==> config.mk <==
export PLATFORM = asap7
export DESIGN_NAME = mario_anim_sel
export DESIGN_NICKNAME = d
export VERILOG_FILES = /design/src/rtl/mario_anim_sel.sv
export SDC_FILE = /design/constraint.sdc
export NUM_CORES = 1
export LEC_CHECK = 0
export ABC_AREA = 1
export BUFFER_PORTS_ARGS = -buffer_cell BUFx4_ASAP7_75t_R
export CORE_ASPECT_RATIO = 0.6
export CORE_MARGIN = 1
export CORE_UTILIZATION = 53
export CORNER = BC
export CTS_CLUSTER_DIAMETER = 20
export CTS_CLUSTER_SIZE = 25
export DETAILED_ROUTE_END_ITERATION = 16
export PLACE_DENSITY = 0.95
export SETUP_SLACK_MARGIN = 50.0
export SLEW_MARGIN = 20
export SYNTH_ARGS = -nofsm -noshare
export SYNTH_HDL_FRONTEND = slang
export SYNTH_SLANG_ARGS = --single-unit
==> constraint.sdc <==
# times in ps, capacitances in fF
create_clock -name Clk -period 329 [get_ports Clk]
set_input_delay 65.8 -clock Clk [delete_from_list [all_inputs] [get_ports Clk]]
set_output_delay 65.8 -clock Clk [all_outputs]
set_load 3 [all_outputs]
==> src/rtl/mario_anim_sel.sv <==
// mario_anim_sel: picks Mario's pose and facing once per video frame, then
// muxes the matching sprite ROM pixel into a registered colour + valid pair.
module mario_anim_sel #(
  parameter int          FRAMES_PER_STEP = 6,
  parameter logic [23:0] TRANSPARENT     = 24'hFF00FF,
  parameter logic [7:0]  KEY_LEFT        = 8'h04,
  parameter logic [7:0]  KEY_RIGHT       = 8'h07
) (
  input  logic        Clk,
  input  logic        Reset,
  input  logic        frame_clk,
  input  logic [31:0] keycode,
  input  logic        mario_alive,
  input  logic        mario_in_air,
  input  logic        mario,
  input  logic [23:0] mario_sr,
  input  logic [23:0] mario_sl,
  input  logic [23:0] mario_rr1,
  input  logic [23:0] mario_rr2,
  input  logic [23:0] mario_rr3,
  input  logic [23:0] mario_rl1,
  input  logic [23:0] mario_rl2,
  input  logic [23:0] mario_rl3,
  input  logic [23:0] mario_jr,
  input  logic [23:0] mario_jl,
  input  logic [23:0] mario_die,
  output logic [23:0] mario_pic_out,
  output logic        mario_pix_valid,
  output logic        facing_left,
  output logic [2:0]  anim_state
);

  // Step counter needs at least one bit even when every tick advances.
  localparam int CNT_W = (FRAMES_PER_STEP > 1) ? $clog2(FRAMES_PER_STEP) : 1;
  localparam logic [CNT_W-1:0] CNT_LAST = CNT_W'(FRAMES_PER_STEP - 1);

  typedef enum logic [2:0] {
    ST_STAND = 3'd0,
    ST_WALK1 = 3'd1,
    ST_WALK2 = 3'd2,
    ST_WALK3 = 3'd3,
    ST_JUMP  = 3'd4,
    ST_DEAD  = 3'd5
  } state_t;

  // Sprite ROM selection for a given pose and facing; DEAD ignores facing.
  function automatic logic [23:0] pick_pixel(
    input state_t      st,
    input logic        fl,
    input logic [23:0] sr,
    input logic [23:0] sl,
    input logic [23:0] rr1,
    input logic [23:0] rr2,
    input logic [23:0] rr3,
    input logic [23:0] rl1,
    input logic [23:0] rl2,
    input logic [23:0] rl3,
    input logic [23:0] jr,
    input logic [23:0] jl,
    input logic [23:0] die
  );
    logic [23:0] px;
    case (st)
      ST_STAND: px = fl ? sl  : sr;
      ST_WALK1: px = fl ? rl1 : rr1;
      ST_WALK2: px = fl ? rl2 : rr2;
      ST_WALK3: px = fl ? rl3 : rr3;
      ST_JUMP:  px = fl ? jl  : jr;
      ST_DEAD:  px = die;
      default:  px = fl ? sl  : sr;
    endcase
    return px;
  endfunction

  // Walk phase successor: WALK1 -> WALK2 -> WALK3 -> WALK1.
  function automatic state_t next_walk(input state_t st);
    state_t nx;
    case (st)
      ST_WALK1: nx = ST_WALK2;
      ST_WALK2: nx = ST_WALK3;
      default:  nx = ST_WALK1;
    endcase
    return nx;
  endfunction

  logic             fclk_p0;
  logic             fclk_p1;
  logic             fclk_p2;
  logic             tick_p3;

  logic             key_left;
  logic             key_right;
  logic             walking;

  state_t           state_q;
  state_t           state_nxt;
  logic [CNT_W-1:0] cnt_q;
  logic [CNT_W-1:0] cnt_nxt;
  logic             face_q;
  logic             face_nxt;

  logic [23:0]      sel_pix_p0;
  logic [23:0]      pic_p1;
  logic             vld_p1;

  // Stage p0..p2: two-flop synchroniser for VGA_VS plus a history flop.
  // Stage p3: registered rising-edge pulse, one Clk wide per frame.
  // Bring frame_clk into the Clk domain and register its rising edge.
  always_ff @(posedge Clk or negedge Reset) begin
    if (!Reset) begin
      fclk_p0 <= 1'b0;
      fclk_p1 <= 1'b0;
      fclk_p2 <= 1'b0;
      tick_p3 <= 1'b0;
    end else begin
      fclk_p0 <= frame_clk;
      fclk_p1 <= fclk_p0;
      fclk_p2 <= fclk_p1;
      tick_p3 <= fclk_p1 & ~fclk_p2;
    end
  end

  // Look for the left/right usage codes in any of the four key slots.
  always_comb begin
    key_left  = 1'b0;
    key_right = 1'b0;
    for (int i = 0; i < 4; i++) begin
      if (keycode[8*i +: 8] == KEY_LEFT)  key_left  = 1'b1;
      if (keycode[8*i +: 8] == KEY_RIGHT) key_right = 1'b1;
    end
    walking = key_left ^ key_right;
  end

  // Pose/facing next-state logic, evaluated only on the frame tick.
  always_comb begin
    state_nxt = state_q;
    cnt_nxt   = cnt_q;
    face_nxt  = face_q;
    if (tick_p3) begin
      if (walking) face_nxt = key_left;

      if (state_q == ST_DEAD || !mario_alive) begin
        // Death wins over everything and only Reset brings Mario back.
        state_nxt = ST_DEAD;
      end else if (mario_in_air) begin
        state_nxt = ST_JUMP;
        cnt_nxt   = '0;
      end else if (walking) begin
        if (state_q == ST_STAND || state_q == ST_JUMP) begin
          state_nxt = ST_WALK1;
          cnt_nxt   = '0;
        end else if (cnt_q == CNT_LAST) begin
          state_nxt = next_walk(state_q);
          cnt_nxt   = '0;
        end else begin
          cnt_nxt   = cnt_q + 1'b1;
        end
      end else begin
        state_nxt = ST_STAND;
        cnt_nxt   = '0;
      end
    end
  end

  // Animation state, step counter and facing registers.
  always_ff @(posedge Clk or negedge Reset) begin
    if (!Reset) begin
      state_q <= ST_STAND;
      cnt_q   <= '0;
      face_q  <= 1'b0;
    end else begin
      state_q <= state_nxt;
      cnt_q   <= cnt_nxt;
      face_q  <= face_nxt;
    end
  end

  // Choose the ROM word for the current pixel from the registered pose.
  always_comb begin
    sel_pix_p0 = pick_pixel(state_q, face_q,
                            mario_sr, mario_sl,
                            mario_rr1, mario_rr2, mario_rr3,
                            mario_rl1, mario_rl2, mario_rl3,
                            mario_jr, mario_jl, mario_die);
  end

  // Stage p1: single register between ROM data and the colour mapper.
  // Register the pixel; blank it outside Mario's box, drop transparent texels.
  always_ff @(posedge Clk or negedge Reset) begin
    if (!Reset) begin
      pic_p1 <= 24'h000000;
      vld_p1 <= 1'b0;
    end else begin
      pic_p1 <= mario ? sel_pix_p0 : 24'h000000;
      vld_p1 <= mario && (sel_pix_p0 != TRANSPARENT);
    end
  end

  assign mario_pic_out   = pic_p1;
  assign mario_pix_valid = vld_p1;
  assign facing_left     = face_q;
  assign anim_state      = state_q;

endmodule

# Yosys cells after proc, flatten, opt, wreduce, memory -nomap -nowiden
# Cells that the tools add are included.
# classes
addsub	1
n_mul	0
div_mod_pow	0
order_cmp	0
eq_ne	16
shift	0
muxes	25
n_bitwise	4
reduce_logical	8
# ops
op	count
24-bit two-way mux	6
24-bit case mux with 5 select lines	1
8-bit by 3-bit == test with 1-bit output, second input constant	8
3-bit two-way mux	9
24-bit != test, second input constant	1
3-bit == test, second input constant	3
1-bit two-way mux	8
3-bit by 2-bit == test with 1-bit output, second input constant	2
2-bit AND reduction	3
5-bit by 2-bit != test with 1-bit output, second input constant	1
2-bit case mux with 2 select lines	1
3-bit by 1-bit adder with 3-bit output, second input constant	1
3-bit by 1-bit == test with 1-bit output, second input constant	1
3-bit zero test	1
1-bit logical OR	2
1-bit NOT	2
1-bit bitwise AND	1
1-bit logical AND	1
1-bit zero test	1
1-bit bitwise XOR	1
# totals
reg_bits	36
latchBits	0
ramBits	0
rom_bits	0
inputBits	302
out_inout_bits	29
word_cells	63
memories	0

# Depth between registers and ports, before layout
# depth
ltp_word	9
depth_mapped	13
depth_no_buf	12

# Least setup slack after synthesis
# OpenSTA, ideal clock, no wires.
# synth_path
kind	register to register
start	register state_q[0] (netlist: anim_state[0])
end	register vld_p1 (netlist: mario_pix_valid)
setup_ps	15.4
arrival_time_ps	206.1
t_required_ps	313.6
slack_ps	107.5
path_stages_with_launch	13
path_buffers	3
synth_period_minus_slack_ps	221.5
cell_sequence	DFFASRHQNx1 -> BUFx6f -> AND3x1 -> BUFx6f -> NOR2x2 -> BUFx12f -> OAI21x1 -> NOR3x1 -> NAND2x1 -> NOR2x1 -> NAND2x1 -> NOR2x1 -> AOI21x1
# synth_via
elab_chain_len	4
word_cells_on_any_way	8
cone_classes	eq/ne (6); mux (1); reduce/logical (1)
# synth_lines
item	line_no	source
start: declaration	95	state_t state_q;
start signal: assignment	172	state_q <= state_nxt;
3-bit by 1-bit == test with 1-bit output, or another cell as far along	63	case (st)
24-bit case mux with 5 select lines (*)	63	
24-bit != test (*)	195	vld_p1 <= mario && (sel_pix_p0 != TRANSPARENT);
1-bit logical AND (*)	195	
end signal: assignment	195	
end: declaration	104	logic vld_p1;
# Every way passes the cells marked *; elsewhere a longest branch is shown, timed or not.
# A chain may end at the register's enable or synchronous reset.

# Worst setup path in the final report
# layout_path
start	register face_q (netlist: facing_left)
end	register vld_p1 (netlist: mario_pix_valid)
# layout_via
elab_chain_len	4
word_cells_on_any_way	8
cone_classes	eq/ne (1); mux (6); reduce/logical (1)
# layout_lines
item	line_no	source
start: declaration	99	logic face_q;
start signal: assignment	174	face_q <= face_nxt;
24-bit two-way mux (on tied branches)	n/a	
24-bit case mux with 5 select lines (*)	63	
24-bit != test (*)	195	
1-bit logical AND (*)	195	
# Marks and branches as above.

==> metrics.txt <==
status complete, no violations; WHS Path Cells 1; Buf+Inv Stages, Crit Path 1; synth unique cells 31; global-route usage over all layers 14.5%; crit end category flop; Final Max Slew Viols 0; vias in the first global route 7806; Tmin final 272 ps; Max Buffers Root-to-Sink 2; TritonCTS buffer count 5; final-report setup violation count 0; wire length per cell 2.07 um; IO Count 331; number of synthesized register bits 36; RSZ-0062 raised after global routing no; clock transition at the registers of the reported paths 17 ps; CTS H-tree lvls 2; Max-cap violations 0; worst path cell trace BUFx4, NAND2x1, OAI21x1, NAND2x1, NAND2x1, NOR2x1, NAND2x1, NAND2x1, NOR2x1, NAND2x1, NOR2x1, AOI21x1; max incr delay on CP 58 ps; clk sinks 36; Setup Total Neg Slack 0 ps; Layout Cells excl Fill 1230; Critical Path RT 356 ps; die width 18.2 um; area grow syn2layout 43.2%; sequential cell area fraction in the yosys report 16.3%; Primary FF master, synth DFFASRHQNx1; fmax 3.68 GHz; final clock skew 2.44 ps; slew margin rel. 60.3%; reg2reg start facing_left$_DFFE_PN0P_; area of the multi-input gates 60.4 um^2; Fillers 815; DR vias 7930; Data arrival, critical path 299 ps; FF-to-FF End mario_pix_valid$_DFF_PN0_; Pleak 75.6 nW; largest net degree at the start of global routing 54; Power per Cell Area 8320 nW/um^2; reg2reg path depth 12; first-pass GRT wire length 3.92 mm; Fin. Hold Viols 0; share of layout cells above drive strength 1 37.9%; CTS tree built; initial core utilization 54.7%; register area 13.6 um^2; DRC 0; Placer Congestion 0.598; VDD IR max 3.57 mV; Mapped Avg Cell Area 0.104 um^2; crit path max fanout 38; flop-to-flop setup slack 57 ps; cell area after synthesis 83.8 um^2; CP Class reg -> reg; Routed WL 2.54 mm; Final Util 78.4%; worst skew pair latency 42 ps; Worst path top cell family by delay simple AND/OR/NAND/NOR gates; dpl cells 1216; total grt overflow 0; Via density 6.45; CP Launch Type flop; PortBufs 330; Hold Path Sink fclk_p0$_DFF_PN0_; Die Footprint 214 um^2; Worst Max-Slew Pin Slew 127 ps; HP Class in -> reg; Die Y 11.7 um; fin nets 1461; Cell Rows 35; dpl hpwl 2.22 mm; core area 153 um^2; fin crit share 82.6%; slowest library cell on the worst path DFFASRHQNx1; CP dominant cell by count NAND2x1; yosys synthesis warning count 1; critical path depth 12; Routed Antenna Nets 0; Root Buffer BUFx4; 1st-iter DRT viols 143; HP Start frame_clk; drt first pass iters 4; ys async rst share 100%; Inserted Diodes 0; Syn Inst Count 809
==> metrics by stage <==
stage / power, mW / hold slack [ps] / setup slack (ps) / cell area, um^2
2_1_floorplan: 0.661 / 30.8 / 108 / 85.3
3_3_place_gp: 0.862 / 31.1 / 51.6 / 118
3_5_place_dp: 0.868 / 31.8 / 44.3 / 118
4_1_cts: 0.994 / 26.2 / 63.1 / 120
5_1_grt: 1.03 / 24.7 / 50.4 / 120
6_report: 0.998 / 26.5 / 57.2 / 120
==> cells in the mapped netlist (3+ instances only) <==
| master | number | area (um^2) |
|---|---|---|
| NAND2x1 | 257 | 22.5 |
| INVx1 | 119 | 5.21 |
| NOR2x1 | 85 | 7.44 |
| OAI21x1 | 79 | 9.21 |
| AND2x2 | 52 | 4.55 |
| DFFASRHQNx1 | 36 | 13.6 |
| AO21x1 | 27 | 2.36 |
| AOI21x1 | 26 | 3.03 |
| NAND3x1 | 24 | 3.85 |
| BUFx2 | 17 | 1.24 |
| OA21x2 | 17 | 1.74 |
| BUFx3 | 15 | 1.31 |
| NOR3x1 | 13 | 2.08 |
| BUFx6f | 6 | 0.875 |
| OAI22x1 | 6 | 0.875 |
| AND3x1 | 5 | 0.437 |
| AO22x1 | 3 | 0.394 |
| NOR2x2 | 3 | 0.437 |
==> cell usage in the layout, fill, tap and decap left out, types with 17 or more instances in the layout <==
cell         count
DFFASRHQNx1     36
OAI21x1         79
BUFx4          336
NAND3x1         24
NOR2x1          85
AO21x1          27
INVx1          119
NAND2x1        257
OA21x2          17
TIEHIx1         36
AND2x2          52
AOI21x1         26
==> repair_timing <==
item | 4_1_cts | 5_1_grt
setup buffers | 6 | 0
setup endpoints to repair | 1 | 1
endpoints found under the hold margin | 0 | 0
hold buffers | 0 | 0
resized for setup | 0 | 1
pin swaps | 1 | 0
==> report_power, final <==
group | total, mW | switching [mW] | internal [mW]
Sequential | 0.172 | 0.0163 | 0.156
Combinational | 0.702 | 0.379 | 0.322
Clock | 0.124 | 0.0588 | 0.0652
Total | 0.998 | 0.455 | 0.543
==> sequential cells by signal, summed over array words and instances (netlist names) <==
signal,count
anim_state,3
cnt_q,3
facing_left,1
fclk_p0,1
fclk_p1,1
fclk_p2,1
mario_pic_out,24
mario_pix_valid,1
tick_p3,1
==> kinds of logic (layout without fill, tap and decap cells) <==
kind of cell,count (synthesis),after routing,synth area share (%)
other cells,1,36,0.0522
xor+xnor,2,2,0.383
buf+inv,165,481,11.6
simple gates,444,444,50.1
flops,36,36,16.3
compound gates,161,161,21.6
==> layer usage <==
layer | wire length (um) | GRT usage [%]
M7 | 0 | 0
M6 | 0 | 0
M5 | 184 | 5.39
M4 | 546 | 9.44
M3 | 973 | 24.4
M2 | 838 | 32.8
==> layout make-up <==
cell class | instances | area share [%]
multi-input combinational | 607 | 50.4
tie | 36 | 1.31
timing repair buffer | 350 | 29.9
clock inverter | 1 | 0.0608
clock buffer | 7 | 0.717
inverter | 123 | 4.59
tap | 70 | 1.70
sequential | 36 | 11.4
==> worst max path at each step <==
| stage | start | endpoint | slack, ps |
|---|---|---|---|
| floorplan | anim_state[0]$_DFFE_PN0P_ | mario_pix_valid$_DFF_PN0_ | 108 |
| global placement | anim_state[0]$_DFFE_PN0P_ | mario_pix_valid$_DFF_PN0_ | 52 |
| detailed placement | anim_state[0]$_DFFE_PN0P_ | mario_pix_valid$_DFF_PN0_ | 44 |
| CTS | facing_left$_DFFE_PN0P_ | mario_pix_valid$_DFF_PN0_ | 63 |
| global route | anim_state[0]$_DFFE_PN0P_ | mario_pix_valid$_DFF_PN0_ | 50 |
| finish | facing_left$_DFFE_PN0P_ | mario_pix_valid$_DFF_PN0_ | 57 |
No activity file was read; power rests on OpenSTA's default activity.
